**config.mk**
```make
export PLATFORM = asap7
export DESIGN_NAME = des_key_schedule
export DESIGN_NICKNAME = d
export VERILOG_FILES = /design/src/rtl/des_key_schedule.sv
export SDC_FILE = /design/constraint.sdc
export NUM_CORES = 1
export LEC_CHECK = 0
export BUFFER_PORTS_ARGS = -buffer_cell BUFx4_ASAP7_75t_R
export CELL_PAD_IN_SITES_DETAIL_PLACEMENT = 1
export CELL_PAD_IN_SITES_GLOBAL_PLACEMENT = 1
export CORE_MARGIN = 0.5
export CORE_UTILIZATION = 49
export CORNER = BC
export CTS_BUF_LIST = BUFx8_ASAP7_75t_R
export DETAILED_ROUTE_END_ITERATION = 8
export GPL_TIMING_DRIVEN = 0
export PLACE_DENSITY_LB_ADDON = 0.1
export RECOVER_POWER = 50
export SETUP_SLACK_MARGIN = 2.0
export SLEW_MARGIN = 40
export SYNTH_ARGS = -nofsm -noshare
export SYNTH_HDL_FRONTEND = slang
export SYNTH_SLANG_ARGS = --single-unit
```
**constraint.sdc**
```tcl
# times in ps, capacitances in fF
create_clock -name clk -period 380 [get_ports clk]
set_clock_uncertainty 10 [all_clocks]
set_input_delay 95 -clock clk [delete_from_list [all_inputs] [get_ports clk]]
set_output_delay 95 -clock clk [all_outputs]
set_load 2 [all_outputs]
```
**src/rtl/des_key_schedule.sv**
```systemverilog
// DES key-schedule engine: PC-1 on a 64-bit key, then 16 rotated C/D values
// presented one per round over a valid/ready handshake, encrypt or decrypt order.
module des_key_schedule #(
  parameter bit CHECK_PARITY = 1'b0
) (
  input  logic        clk,
  input  logic        rst_n,
  input  logic        start,
  input  logic [63:0] key_in,
  input  logic        decrypt,
  output logic        busy,
  output logic        rk_valid,
  input  logic        rk_ready,
  output logic [3:0]  round_idx,
  output logic [55:0] cd_key,
  output logic        done,
  output logic        parity_err
);

  typedef enum logic {StIdle, StRound} state_e;

  // PC-1 source bit for each output position, stored zero-based.
  localparam logic [5:0] Pc1Tbl [56] = '{
    6'd56, 6'd48, 6'd40, 6'd32, 6'd24, 6'd16, 6'd8,  6'd0,  6'd57, 6'd49, 6'd41, 6'd33, 6'd25, 6'd17,
    6'd9,  6'd1,  6'd58, 6'd50, 6'd42, 6'd34, 6'd26, 6'd18, 6'd10, 6'd2,  6'd59, 6'd51, 6'd43, 6'd35,
    6'd62, 6'd54, 6'd46, 6'd38, 6'd30, 6'd22, 6'd14, 6'd6,  6'd61, 6'd53, 6'd45, 6'd37, 6'd29, 6'd21,
    6'd13, 6'd5,  6'd60, 6'd52, 6'd44, 6'd36, 6'd28, 6'd20, 6'd12, 6'd4,  6'd27, 6'd19, 6'd11, 6'd3
  };

  // Position 1 sits at bit 0, so a DES left rotate moves bits toward bit 0.
  function automatic logic [27:0] rot_l(input logic [27:0] v, input logic two);
    return two ? {v[1:0], v[27:2]} : {v[0], v[27:1]};
  endfunction

  function automatic logic [27:0] rot_r(input logic [27:0] v, input logic two);
    return two ? {v[25:0], v[27:26]} : {v[26:0], v[27]};
  endfunction

  state_e      state_q, state_d;
  logic [3:0]  round_q, round_d;
  logic [55:0] cd_q, cd_d;
  logic        dec_q, dec_d;
  logic        par_q, par_d;
  logic        done_q, done_d;

  logic [55:0] pc1;
  logic        par_bad;
  logic        accept, hs, last, two_shift;

  always_comb begin
    pc1 = '0;
    for (int k = 0; k < 56; k++) begin
      pc1[k] = key_in[Pc1Tbl[k]];
    end
  end

  always_comb begin
    par_bad = 1'b0;
    for (int j = 0; j < 8; j++) begin
      par_bad = par_bad | ~(^key_in[8*j +: 8]);
    end
  end

  assign accept    = (state_q == StIdle) && start;
  assign hs        = (state_q == StRound) && rk_ready;
  assign last      = hs && (round_q == 4'd15);
  // Single-bit steps occur when leaving indices 0, 7 and 14 in both orders.
  assign two_shift = !((round_q == 4'd0) || (round_q == 4'd7) || (round_q == 4'd14));

  // State register
  always_ff @(posedge clk or negedge rst_n) begin
    if (!rst_n) begin
      state_q <= StIdle;
      round_q <= '0;
      cd_q    <= '0;
      dec_q   <= 1'b0;
      par_q   <= 1'b0;
      done_q  <= 1'b0;
    end else begin
      state_q <= state_d;
      round_q <= round_d;
      cd_q    <= cd_d;
      dec_q   <= dec_d;
      par_q   <= par_d;
      done_q  <= done_d;
    end
  end

  // Next-state logic
  always_comb begin
    state_d = state_q;
    unique case (state_q)
      StIdle:  if (start) state_d = StRound;
      StRound: if (last)  state_d = StIdle;
      default: state_d = StIdle;
    endcase
  end

  // Datapath next-state
  always_comb begin
    round_d = round_q;
    cd_d    = cd_q;
    dec_d   = dec_q;
    par_d   = par_q;
    done_d  = last;
    if (accept) begin
      round_d = '0;
      dec_d   = decrypt;
      par_d   = CHECK_PARITY ? par_bad : 1'b0;
      cd_d    = decrypt ? pc1 : {rot_l(pc1[55:28], 1'b0), rot_l(pc1[27:0], 1'b0)};
    end else if (hs) begin
      if (last) begin
        round_d = '0;
      end else begin
        round_d = round_q + 4'd1;
        cd_d    = dec_q ? {rot_r(cd_q[55:28], two_shift), rot_r(cd_q[27:0], two_shift)}
                        : {rot_l(cd_q[55:28], two_shift), rot_l(cd_q[27:0], two_shift)};
      end
    end
  end

  // Outputs
  always_comb begin
    busy       = (state_q == StRound);
    rk_valid   = (state_q == StRound);
    round_idx  = round_q;
    cd_key     = cd_q;
    done       = done_q;
    parity_err = par_q;
  end

endmodule
```
**After elaboration in Yosys (flattened, before gate mapping)**

Cells that the tools add are included.
W data, S select, Z words.

- Flip-flop bits (word level): 63
- Latch bits: 0
- Memory bits (writable): 0
- ROM bits: 0
- Bits of input ports: 69
- Output and inout port bits: 64
- Word-level logic and storage cells: 34
- Memories kept: 0

- Add/subtract/negate cells: 1
- Multiply operators: 0
- Div/mod/pow operators: 0
- Magnitude comparators: 0
- Equal/unequal tests: 4
- Shifts and indexed selects: 0
- Mux-type cells: 15
- Bitwise logic cells: 1
- Reduce and logical (&&, ||, !) cells: 8

Operator list:

| cell | count |
|---|---|
| $mux W56 | 5 |
| $mux W28 | 4 |
| $mux W4 | 3 |
| $eq A4 B4 Y1 const B | 2 |
| $add A4 B1 Y4 const B | 1 |
| $eq A4 B3 Y1 const B | 1 |
| $logic_not A4 Y1 | 1 |
| $logic_and A1 B1 Y1 | 3 |
| $logic_or A1 B1 Y1 | 2 |
| $mux W1 | 2 |
| $ne A2 B1 Y1 const B | 1 |
| $pmux W1 S2 | 1 |
| $reduce_and A2 Y1 | 1 |
| $reduce_bool A2 Y1 | 1 |
| $not A1 Y1 | 1 |

**Depth between registers and ports, before layout**

Gate-level depths: netlist (run 1).

- Word-level depth: 8
- Gate-level depth with buffers: 8
- Mapped depth without buffers: 5

**Least setup slack after synthesis (run 1)**

Ideal clock, no wire load.

- Path kind: input port to flip-flop
- From: in start
- To: reg cd_q[51] (netlist: cd_key[51])
- Library setup time: 15.5 ps
- Data arrival time: 225.3 ps
- Path slack: 129.2 ps
- Cell stages on the path: 7
- Path buffers: 2
- Path through: AND2x2 > AO21x1 > BUFx2 > AND2x4 > BUFx12f > OA211x2 > AOI22x1

- Word-level cells in the longest chain between the ends: 3

RTL lines:

| item | RTL line | text |
|---|---|---|
| from (decl) | 8 | `input logic start,` |
| $logic_and A1 B1 Y1 (*) | 64 | `assign accept = (state_q == StIdle) && start;` |
| $ne A2 B1 Y1 (no line) or $reduce_bool A2 Y1 (tied branches) | - |  |
| $reduce_and A2 Y1 (no line) | - |  |
| to (signal assigned) | 75 | `cd_q <= '0;` |
| to (signal assigned) | 82 | `cd_q <= cd_d;` |
| to (decl) | 41 | `logic [55:0] cd_q, cd_d;` |

Every way passes the cells marked *; elsewhere a longest branch is shown, timed or not.
A chain may end at the register's enable or synchronous reset.

**Worst setup path in the final report (run 1)**

- From: reg round_q[2] (netlist: round_idx[2])
- To: out round_idx[2]

RTL lines:

| item | RTL line | text |
|---|---|---|
| from (decl) | 40 | `logic [3:0] round_q, round_d;` |
| from (signal assigned) | 81 | `round_q <= round_d;` |
| to (decl) | 14 | `output logic [3:0] round_idx,` |

No word-level cell between the ends.

==> key figures, run 1 <==
Detailed routing
  • Post-route DRC: 0
  • WL per Instance: 2.929 um
  • Drt via density: 8.554
  • Remaining antenna violation count: 0
  • Routed wl M3: 1553 um
  • DR iter-0 viols: 209
  • Vias: 9486
  • M4 Routed Length: 465 um
  • Total iterations of the first detailed-routing run: 4
  • Routed Wire Length: between 3000 and 4000 um
  • WL M2: approximately 1200 um

Yosys
  • Syn Area/Cell: about 0.12 um2
  • Post-synth top area share: between 20% and 30%
  • Register area share after synthesis: around a quarter
  • Cells after synthesis: 804
  • Synth area leader: DFFASRHQNx1
  • Synth warn: 1
  • #FFs+latches synth: 63
  • Synth cell types: 32
  • Largest cells by area after synthesis: DFFASRHQNx1 24%, AO21x1 14%, OA31x2 10%, AND2x2 7.7%, BUFx2 6.0%
  • Synth Cell Area: 98.71 um2

Worst setup path
  • Worst Setup SP: round_idx[2]
  • Worst Path Required: 275 ps
  • Setup crit start kind: register
  • Critical Path End Type: primary output
  • CP Data Arrival Time: 212 ps
  • Crit-path max FO: 10
  • Reg2reg start: round_idx[2]
  • Crit Path Category: reg2out

Global route
  • M2 Use GR: between 40% and 50%
  • M3 global-route usage: 33.77%
  • M4 Use GR: 4.128%
  • First-pass GRT wire length: 4773 um
  • Vias in the first global route: about 8400
  • Gr usage total: ~17%
  • Grt ovf: 0
  • Largest net degree at the start of global routing: 64
  • GRT Max-Usage Layer: M2

Min path
  • Hold path start: cd_key[51]
  • Hold Crit Class: reg2reg

Job
  • Total of max-cap violations: 0

Placement
  • Placer Congestion: 0.5835
  • Port Buffer Count: 123
  • Placed Instances: 1093
  • Dpl hpwl: 2419 um

Die
  • Die X: around 15 um
  • Rows: 52
  • Die Ht: approximately 15 um
  • Die area: ~230 um2
  • Num ports: ~130
  • Core area: 198.6 um2
  • Initial Util: approximately 50%

STA
  • Unrepaired setup endpoints after global routing: no
  • Period utilization: a little over four fifths
  • Setup TNS: 0 ps
  • FMAX: 3157 MHz
  • Max_slew headroom: 20.22%
  • Final setup violation count: 0
  • Fin. Hold Viols: 0
  • Slew @ Worst Pin: 255.3 ps
  • WHS: roughly 37 ps
  • Fin. max-slew vios: 0
  • Clock period minus worst slack: 316.8 ps

CTS
  • Post-CTS Setup Inserts: 0
  • Cts repair resizes: 0
  • Clock transition at path regs: 12 ps
  • Worst-Skew Late Latency: a little over 40 ps
  • Num CTS Buffers: 9
  • Post-CTS Hold Fix Bufs: 0
  • H-tree lvl count: 3
  • Clk sink count: 63
  • Clock Path Buffers: 2
  • Root Driver: BUFx8
  • CTS tree: built

Power and ir drop
  • Leakage power: about 67 nW
  • Overall Power: 2.147 mW
  • Power per cell area: 18010 nW/um2
  • Maximum vdd drop: between 3 and 4 mV

Finish
  • Synthesis-to-layout area growth: 20.75%
  • Final Net Count: ~1100
  • ANT cells: 0
  • Fin util: 60.00%
  • Fin cells: 1109
  • Share of layout cells above drive strength 1: 40.80%

Run status
  • Status: complete, no violations
critical path, stage by stage (launching register included):
cell and delay (ps):
DFFASRHQNx1 60, BUFx2 33, BUFx2 29, INVx1 21, BUFx4 24
cell usage in the layout (no fill, tap or decap), types with 13 or more instances in the layout:
| cell | netlist | final |
|---|---|---|
| AND2x2 | 87 | 87 |
| INVx1 | 65 | 65 |
| OR4x1 | 14 | 15 |
| DFFASRHQNx1 | 63 | 63 |
| BUFx4 | 0 | 122 |
| OR3x1 | 31 | 31 |
| AO21x1 | 161 | 161 |
| AOI21x1 | 13 | 13 |
| AOI211x1 | 16 | 16 |
| NAND2x1 | 15 | 15 |
| OA31x2 | 46 | 46 |
| BUFx2 | 81 | 83 |
| TIEHIx1 | 1 | 63 |
| AO32x1 | 32 | 32 |
| OA211x2 | 17 | 17 |
| AO221x1 | 40 | 40 |
| AND3x1 | 50 | 50 |
| OA21x2 | 16 | 16 |
layout make-up:
cell class | count | area [um2]
clock buffers | 11 | 1.925
multi-input cells | 576 | 63.64
repair buffers | 123 | 12.52
fillers | 1565 | 79.45
plain buffers | 97 | 8.106
well taps | 104 | 3.033
flip-flops and latches | 63 | 23.88
tie cells | 64 | 2.799
inverters | 66 | 2.901
clock inverters | 5 | 0.3791
report_power, final:
part           total (mW)  switching (mW)  leakage [nW]  internal (mW)
combinational        1.41           0.701          56.9          0.710
sequential          0.487          0.0878          7.73          0.400
clock               0.248           0.111          1.94          0.137
total                2.15           0.900          66.6           1.25
logic make-up (layout without fill, tap and decap cells):
| family | after synthesis | in the layout | synth area share, % |
|---|---|---|---|
| AO/OA/AOI/OAI | 355 | 355 | 44.19 |
| AND/OR/NAND/NOR | 221 | 221 | 20.30 |
| buffers and inverters | 163 | 302 | 11.23 |
| flip-flops | 63 | 63 | 24.19 |
| other | 2 | 64 | 0.08863 |
flip-flops by register name (all words and copies together) (netlist names):
| register | cells |
|---|---|
| done | 1 |
| busy | 1 |
| cd_key | 56 |
| dec_q | 1 |
| round_idx | 4 |
layer usage:
layer  vias to the layer above  share of wire (%)
M3                         884                 48
M6                           0                  0
M2                        5200                 35
M1                        3302                  -
M5                           0                2.3
M7                           -                  0
M4                         100                 14
synthesized netlist by cell type:
library cell	n
AO21x1	161
BUFx4f	2
BUFx2	81
AO32x1	32
BUFx12f	3
AND4x1	11
AOI211x1	16
OR2x2	3
INVx1	65
AOI21x1	13
NAND2x2	2
TIEHIx1	1
TIELOx1	1
NAND2x1	15
AND2x4	2
NOR3x1	1
AND2x2	87
INVx2	1
OAI21x1	2
OA211x2	17
AOI22x1	12
AO221x1	40
AND3x1	50
BUFx3	6
BUFx6f	5
OR4x2	1
OA31x2	46
DFFASRHQNx1	63
OR3x1	31
OA21x2	16
NOR2x1	4
OR4x1	14
path summary, 6_finish.rpt:
check                                    end  slack (ps)  depth (start not counted)
min in group asynchronous         cd_key[18]          80                          1
worst min register to register    cd_key[51]          37                          1
worst max register to register    cd_key[28]         132                          7
max in group asynchronous         cd_key[34]         217                          1
worst max-delay path            round_idx[2]          63                          4
worst min-delay path              cd_key[51]          37                          1
metrics by stage:
stage	instance area (um2)	setup WS [ps]
final	119.2	63.23
after global routing	119.2	57.47
after detailed placement	117.0	93.01
after CTS	119.3	65.10
after floorplan	101.4	129.2
after global placement	117.0	93.79
No activity file was read; power rests on OpenSTA's default activity.
==> inputs of run 2 (changes only) <==
Settings changed: ABC_AREA set to 1, CORE_UTILIZATION 49 to 42.
Clock period 380 ps to 270 ps, I/O delays scaled along.
==> key figures, run 2 <==
Worst setup path
  • Worst R2R Setup Slack: 20 ps (was 132 ps)
  • R2R cell count: 9 (was 7)
  • Critical Path End Type: register (was primary output)
  • Critical path's slowest cell: DFFASRHQNx1 (unchanged)
  • Reg2reg start: round_idx[2] (unchanged)
  • Crit Path Category: reg2reg (was reg2out)
  • Critical-path cell list: NOR2x2 -> NAND3x2 -> INVx2 -> BUFx4f -> BUFx4f -> OAI21x1 -> NAND2x1 -> AOI21x1 -> AOI21x1 (was BUFx2 -> BUFx2 -> INVx1 -> BUFx4)
  • R2r endpoint: cd_key[0] (was cd_key[28])
  • Worst Setup SP: round_idx[2] (unchanged)
  • Top cell family by delay on the critical path: simple AND/OR/NAND/NOR gates (was buffers and inverters)
  • Worst Path Required: 287 ps (was 275 ps)
  • CP Data Arrival Time: 268 ps (was 212 ps)
  • End of the critical path: cd_key[0] (was round_idx[2])
  • Worst path max stage delay: 62 ps (was 60 ps)
  • Setup crit start kind: register (unchanged)
  • CP bufs+invs: 3 (was 4)
  • WP depth: 9 (was 4)
  • Crit-path max FO: 10 (unchanged)

Placement
  • Port Buffer Count: 123 (unchanged)
  • Dpl ws: -0.5458 ps (was 93.01 ps)
  • Placer Congestion: 0.5600 (was 0.5835)
  • Dpl cell area: 120.6 um2 (was 117.0 um2)
  • Dpl hpwl: 2142 um (was 2419 um)

CTS
  • Cts repair resizes: 0 (unchanged)
  • Worst-Skew Late Latency: 42 ps (was 41 ps)
  • Num CTS Buffers: 9 (unchanged)
  • Clk sink count: 63 (unchanged)
  • Clock transition at path regs: 13 ps (was 12 ps)
  • H-tree lvl count: 3 (unchanged)
  • Clock Path Buffers: 2 (unchanged)
  • CTS tree: built (unchanged)
  • Root Driver: BUFx8 (unchanged)
  • Post-CTS Setup Inserts: 0 (unchanged)
  • Post-CTS Hold Fix Bufs: 0 (unchanged)

Finish
  • ANT cells: 0 (unchanged)
  • Finished Cell Area: 122.7 um2 (was 119.2 um2)
  • Synthesis-to-layout area growth: 20.27% (was 20.75%)
  • Max reg flops: 56 (unchanged)
  • Share of layout cells above drive strength 1: 22.19% (was 40.80%)
  • Most frequent cells in the layout: 133 x NOR2x1, 132 x OAI21x1, 122 x BUFx4, 113 x AOI21x1, 110 x NAND2x1 (was 161 x AO21x1, 122 x BUFx4, 87 x AND2x2, 83 x BUFx2, 65 x INVx1)
  • Commonest non-fill, non-tap cell in the layout: NOR2x1 (was AO21x1)
  • Final Net Count: 1105 (was 1069)

Power and ir drop
  • Leakage power: 66.85 nW (was 66.59 nW)
  • Maximum vdd drop: 8.827 mV (was 3.909 mV)
  • Overall Power: 4.714 mW (was 2.147 mW)
  • Power per cell area: 38400 nW/um2 (was 18010 nW/um2)

STA
  • Unrepaired setup endpoints after global routing: no (unchanged)
  • Period utilization: between 90% and 100%
  • Max_slew headroom: 25.92% (was 20.22%)
  • Clock period minus worst slack: 250.4 ps
  • Fin. Hold Viols: 0 (unchanged)
  • FMAX: 3993 MHz
  • Worst Slack Setup Final: 19.58 ps (was 63.23 ps)
  • Setup TNS: 0 ps (unchanged)
  • Final setup violation count: 0 (unchanged)
  • Slew @ Worst Pin: 237.1 ps (was 255.3 ps)
  • Fin. max-slew vios: 0 (unchanged)

Die
  • Die Ht: 16.59 um (was 15.19 um)
  • Rows: 57 (was 52)
  • Die X: 16.59 um (was 15.19 um)
  • Die area: 275.1 um2 (was 230.8 um2)
  • Initial Util: 42.78% (was 49.69%)
  • Num ports: 133 (unchanged)
  • Core area: 238.5 um2 (was 198.6 um2)

Detailed routing
  • Post-route DRC: 0 (unchanged)
  • Drt via density: 7.222 (was 8.554)
  • DR iter-0 viols: 78 (was 209)
  • Total iterations of the first detailed-routing run: 3 (was 4)
  • Remaining antenna violation count: 0 (unchanged)
  • Vias: 8341 (was 9486)
  • Routed Wire Length: 2849 um (was 3248 um)
  • WL per Instance: 2.467 um (was 2.929 um)

Global route
  • Vias in the first global route: 8039 (was 8423)
  • Gr usage total: 12.70% (was 16.94%)
  • Largest net degree at the start of global routing: 64 (unchanged)
  • Grt ovf: 0 (unchanged)
  • First-pass GRT wire length: 4383 um (was 4773 um)

Yosys
  • Synth cell types: 24 (was 32)
  • Synth area leader: DFFASRHQNx1 (unchanged)
  • Largest cells by area after synthesis: DFFASRHQNx1 23%, OAI21x1 15%, AOI21x1 13%, NOR2x1 11%, NAND2x1 9.4% (was DFFASRHQNx1 24%, AO21x1 14%, OA31x2 10%, AND2x2 7.7%, BUFx2 6.0%)
  • #FFs+latches synth: 63 (unchanged)
  • Cells after synthesis: 840 (was 804)
  • FFs w/ async S/R, synth: 100.0% (unchanged)
  • Commonest cells in the netlist: 133 x NOR2x1, 132 x OAI21x1, 113 x AOI21x1 (was 161 x AO21x1, 87 x AND2x2, 81 x BUFx2)
  • Syn Area/Cell: 0.1215 um2 (was 0.1228 um2)
  • Register area share after synthesis: 23.40% (was 24.19%)
  • Post-synth top area share: 23.40% (was 24.19%)
  • Count leader, synth: NOR2x1 (was AO21x1)
  • Top FF cell, synth: DFFASRHQNx1 (unchanged)
  • Synth Cell Area: 102.0 um2 (was 98.71 um2)
  • Synth warn: 1 (unchanged)

Job
  • Total of max-cap violations: 0 (unchanged)

Min path
  • Hold Crit Class: in2reg (was reg2reg)

Run status
  • Status: complete, no violations (unchanged)
-- run 2: through the flow --
step / hold WS, ps / util [%] / cells
global route: 36.45 / 51.46 / 1155
finish: 37.84 / 51.46 / 1155
CTS: 36.20 / 51.48 / 1155
detailed placement: 44.18 / 50.58 / 1139
global placement: 43.43 / 50.58 / 1139
floorplan: 40.60 / - / 902
-- run 2: cell families (layout without fill, tap and decap cells) --
kind of cell	count (synthesis)	count (layout)	share of synthesized area (%)
other	2	64	0.08573
buffers and inverters	159	298	9.859
flip-flops	63	63	23.40
AND/OR/NAND/NOR	305	305	29.72
AO/OA/AOI/OAI	311	311	36.93
-- run 2: worst min-delay path by stage --
| stage | startpoint | end | slack, ps | depth (start not counted) |
|---|---|---|---|---|
| after global placement | cd_key[12] | cd_key[12] | 43 | 3 |
| after CTS | rk_ready | round_idx[3] | 36 | 2 |
| final | rk_ready | round_idx[3] | 38 | 2 |
| after global routing | rk_ready | round_idx[3] | 36 | 2 |
| after floorplan | rst_n | busy | 41 | 0 |
| after detailed placement | cd_key[29] | cd_key[29] | 44 | 3 |
-- run 2: final cells by class --
cell class	instances	area, um2
multi-input cells	616	68.02
tie cells	64	2.799
clock buffers	9	1.575
repair buffers	123	12.52
flip-flops and latches	63	23.88
inverters	88	3.922
plain buffers	71	6.109
fillers	1784	115.8
clock inverters	7	0.5832
well taps	114	3.324
-- run 2: where the power goes --
part	internal, mW	switching (mW)
clock network	0.166	0.165
registers	0.644	0.0815
logic	1.30	2.36
total	2.11	2.60
-- run 2: metal layers --
metal	part of all wire [%]	vias to the layer above	GRT usage [%]	wire [um]
M7	0	-	0	0
M6	0	0	0	0
M5	1.9	0	2.185	53
M4	6.1	84	2.310	175
M3	52	401	26.86	1472
M2	40	4749	29.98	1147
M1	-	3107	-	-
==> inputs of run 3 (changes only) <==
Settings changed: REMOVE_ABC_BUFFERS set to 1.
==> key figures, run 3 (synthesis results as in run 2) <==
CTS
  • Clock transition at path regs: 11 ps (was 13 ps)
  • H-tree lvl count: 3 (unchanged)
  • Clk sink count: 63 (unchanged)
  • Num CTS Buffers: 9 (unchanged)
  • Post-CTS Hold Fix Bufs: 0 (unchanged)
  • CTS tree: built (unchanged)
  • Clock Path Buffers: 2 (unchanged)
  • Worst-Skew Late Latency: 41 ps (was 42 ps)
  • Root Driver: BUFx8 (unchanged)

Finish
  • ANT cells: 0 (unchanged)
  • Commonest non-fill, non-tap cell in the layout: OAI21x1 (was NOR2x1)
  • Layout fillers: 1730 (was 1784)
  • Share of layout cells above drive strength 1: 20.06% (was 22.19%)
  • Register Area: 23.88 um2 (unchanged)
  • Synthesis-to-layout area growth: 23.67% (was 20.27%)
  • Most frequent cells in the layout: 132 x OAI21x1, 130 x NOR2x1, 122 x BUFx4, 113 x AOI21x1, 109 x NAND2x1 (was 133 x NOR2x1, 132 x OAI21x1, 122 x BUFx4, 113 x AOI21x1, 110 x NAND2x1)
  • Max reg flops: 56 (unchanged)
  • Multi-input combinational cell area: 68.48 um2 (was 68.02 um2)
  • Final Net Count: 1077 (was 1105)

Power and ir drop
  • Maximum vdd drop: 10.45 mV (was 8.827 mV)
  • Leakage power: 73.80 nW (was 66.85 nW)
  • Power per cell area: 38170 nW/um2 (was 38400 nW/um2)

Worst setup path
  • Critical-path cell list: BUFx4 -> INVx6 -> BUFx16f -> OAI21x1 -> OAI22x1 -> AOI21x1 -> AOI21x1 (was NOR2x2 -> NAND3x2 -> INVx2 -> BUFx4f -> BUFx4f -> OAI21x1 -> NAND2x1 -> AOI21x1 -> AOI21x1)
  • Worst path max stage delay: 49 ps (was 62 ps)
  • Critical path's slowest cell: INVx6 (was DFFASRHQNx1)
  • CP Data Arrival Time: 303 ps (was 268 ps)
  • Crit-path max FO: 58 (was 10)
  • CP bufs+invs: 3 (unchanged)
  • Worst Path Required: 286 ps (was 287 ps)
  • Worst R2R Setup Slack: 10 ps (was 20 ps)
  • Top cell family by delay on the critical path: buffers and inverters (was simple AND/OR/NAND/NOR gates)
  • Critical Path End Type: register (unchanged)
  • Most used cell, CP: AOI21x1
  • Setup crit start kind: input pin (was register)
  • Crit Path Category: in2reg (was reg2reg)

Global route
  • Largest net degree at the start of global routing: 64 (unchanged)
  • First-pass GRT wire length: 3997 um (was 4383 um)
  • Grt ovf: 0 (unchanged)
  • Gr usage total: 11.21% (was 12.70%)
  • Vias in the first global route: 7951 (was 8039)

Detailed routing
  • Total iterations of the first detailed-routing run: 3 (unchanged)
  • Drt via density: 7.191 (was 7.222)
  • M4 Routed Length: 146 um (was 175 um)
  • Routed Wire Length: 2489 um (was 2849 um)
  • Vias: 8097 (was 8341)
  • Post-route DRC: 0 (unchanged)
  • WL per Instance: 2.210 um (was 2.467 um)
  • Remaining antenna violation count: 0 (unchanged)
  • WL M2: 966 um (was 1147 um)
  • DR iter-0 viols: 104 (was 78)
  • Routed wl M3: 1324 um (was 1472 um)

Placement
  • Dpl ws: -39.88 ps (was -0.5458 ps)
  • Placer Congestion: 0.5182 (was 0.5600)
  • Dpl hpwl: 1832 um (was 2142 um)
  • Port Buffer Count: 123 (unchanged)

Min path
  • Hold Crit Class: in2reg (unchanged)

Run status
  • Status: complete, but fails checks (was complete, no violations)
  • Failing checks: setup timing

Die
  • Core area: 238.5 um2 (unchanged)
  • Die X: 16.59 um (unchanged)
  • Die Ht: 16.59 um (unchanged)
  • Die area: 275.1 um2 (unchanged)
  • Rows: 57 (unchanged)
  • Initial Util: 42.78% (unchanged)
  • Num ports: 133 (unchanged)

STA
  • Final setup violation count: 42 (was 0)
  • Fin. max-slew vios: 0 (unchanged)
  • Slew @ Worst Pin: 248.7 ps (was 237.1 ps)
  • Fin. Hold Viols: 0 (unchanged)
  • Period utilization: 106.5% (was 92.75%)
  • Max_slew headroom: 22.27% (was 25.92%)
  • Worst Slack Setup Final: -17.60 ps (was 19.58 ps)
  • FMAX: 3477 MHz (was 3993 MHz)
  • Clock period minus worst slack: 287.6 ps (was 250.4 ps)
  • Setup TNS: -540.1 ps (was 0 ps)
  • Unrepaired setup endpoints after global routing: no (unchanged)

Job
  • Total of max-cap violations: 0 (unchanged)
==> run 3: cell count changes in the layout (fill, tap and decap cells not counted), moves of 2 or more <==
cell | previous run | this run
BUFx12f | 0 | 5
BUFx16f | 0 | 16
BUFx2 | 48 | 1
BUFx3 | 7 | 12
BUFx4f | 14 | 0
BUFx6f | 3 | 7
INVx1 | 84 | 87
INVx3 | 3 | 1
INVx4 | 2 | 0
INVx5 | 2 | 0
NAND2x2 | 2 | 4
NOR2x1 | 133 | 130
NOR2x2 | 2 | 5
==> run 3: routing by layer <==
metal	up-vias	track usage [%]	share of wire (%)
M1	3051	-	-
M2	4613	25.00	39
M3	353	24.47	53
M4	80	2.126	5.9
M5	0	2.433	2.1
M6	0	0	0
M7	-	0	0
==> run 3: power by group <==
part,internal (mW),leakage (nW),switching (mW),total [mW]
Sequential,0.645,7.56,0.0874,0.732
Combinational,1.47,64.6,2.30,3.77
Clock,0.171,1.62,0.139,0.311
Total,2.29,73.8,2.53,4.82
==> run 3: cell type report <==
class                      count  share of cell area [%]
sequential                    63                   18.92
inverter                      88                   3.373
clock inverter                 5                  0.1848
tie                           64                   2.218
tap                          114                   2.634
multi-input combinational    617                   54.26
timing repair buffer         165                   17.02
clock buffer                  10                   1.386
==> run 3: worst reg2reg max path, delay by kind of cell (launching register included) <==
kind            cells  stage delay, ps
simple gates        5              91
buf+inv             3              64
flops               1              63
compound gates      2              19
==> run 3: final timing paths <==
check / startpoint / end / cells after the start
min reg2reg: cd_key[20] / cd_key[20] / 3
max reg2reg: round_idx[2] / cd_key[37] / 10
max in group asynchronous: rst_n / round_idx[1] / 1
min in group asynchronous: rst_n / cd_key[23] / 1
max: decrypt / cd_key[24] / 7
min: rk_ready / round_idx[3] / 2
==> run 3: repair_timing <==
| item | CTS | global route |
|---|---|---|
| cloned | 1 | 0 |
| setup buffers | 2 | 10 |
| hold endpoints to repair | 0 | 0 |
| pin swaps | 1 | 1 |
| endpoints found under the setup margin | 56 | 56 |
| gates resized for setup | 5 | 3 |
==> run 3: metrics by stage <==
stage / utilization, % / std cells / hold WS (ps) / total power [mW] / cell area (um2)
6_report: 52.91 / 1126 / 38.78 / 4.817 / 126.2
5_1_grt: 52.91 / 1126 / 36.49 / 5.019 / 126.2
4_1_cts: 52.55 / 1116 / 36.76 / 4.844 / 125.3
3_5_place_dp: 51.48 / 1098 / 44.11 / 4.517 / 122.8
3_3_place_gp: 48.01 / 1068 / 42.92 / 4.420 / 114.5
2_1_floorplan: - / 831 / 40.60 / 3.827 / 98.63
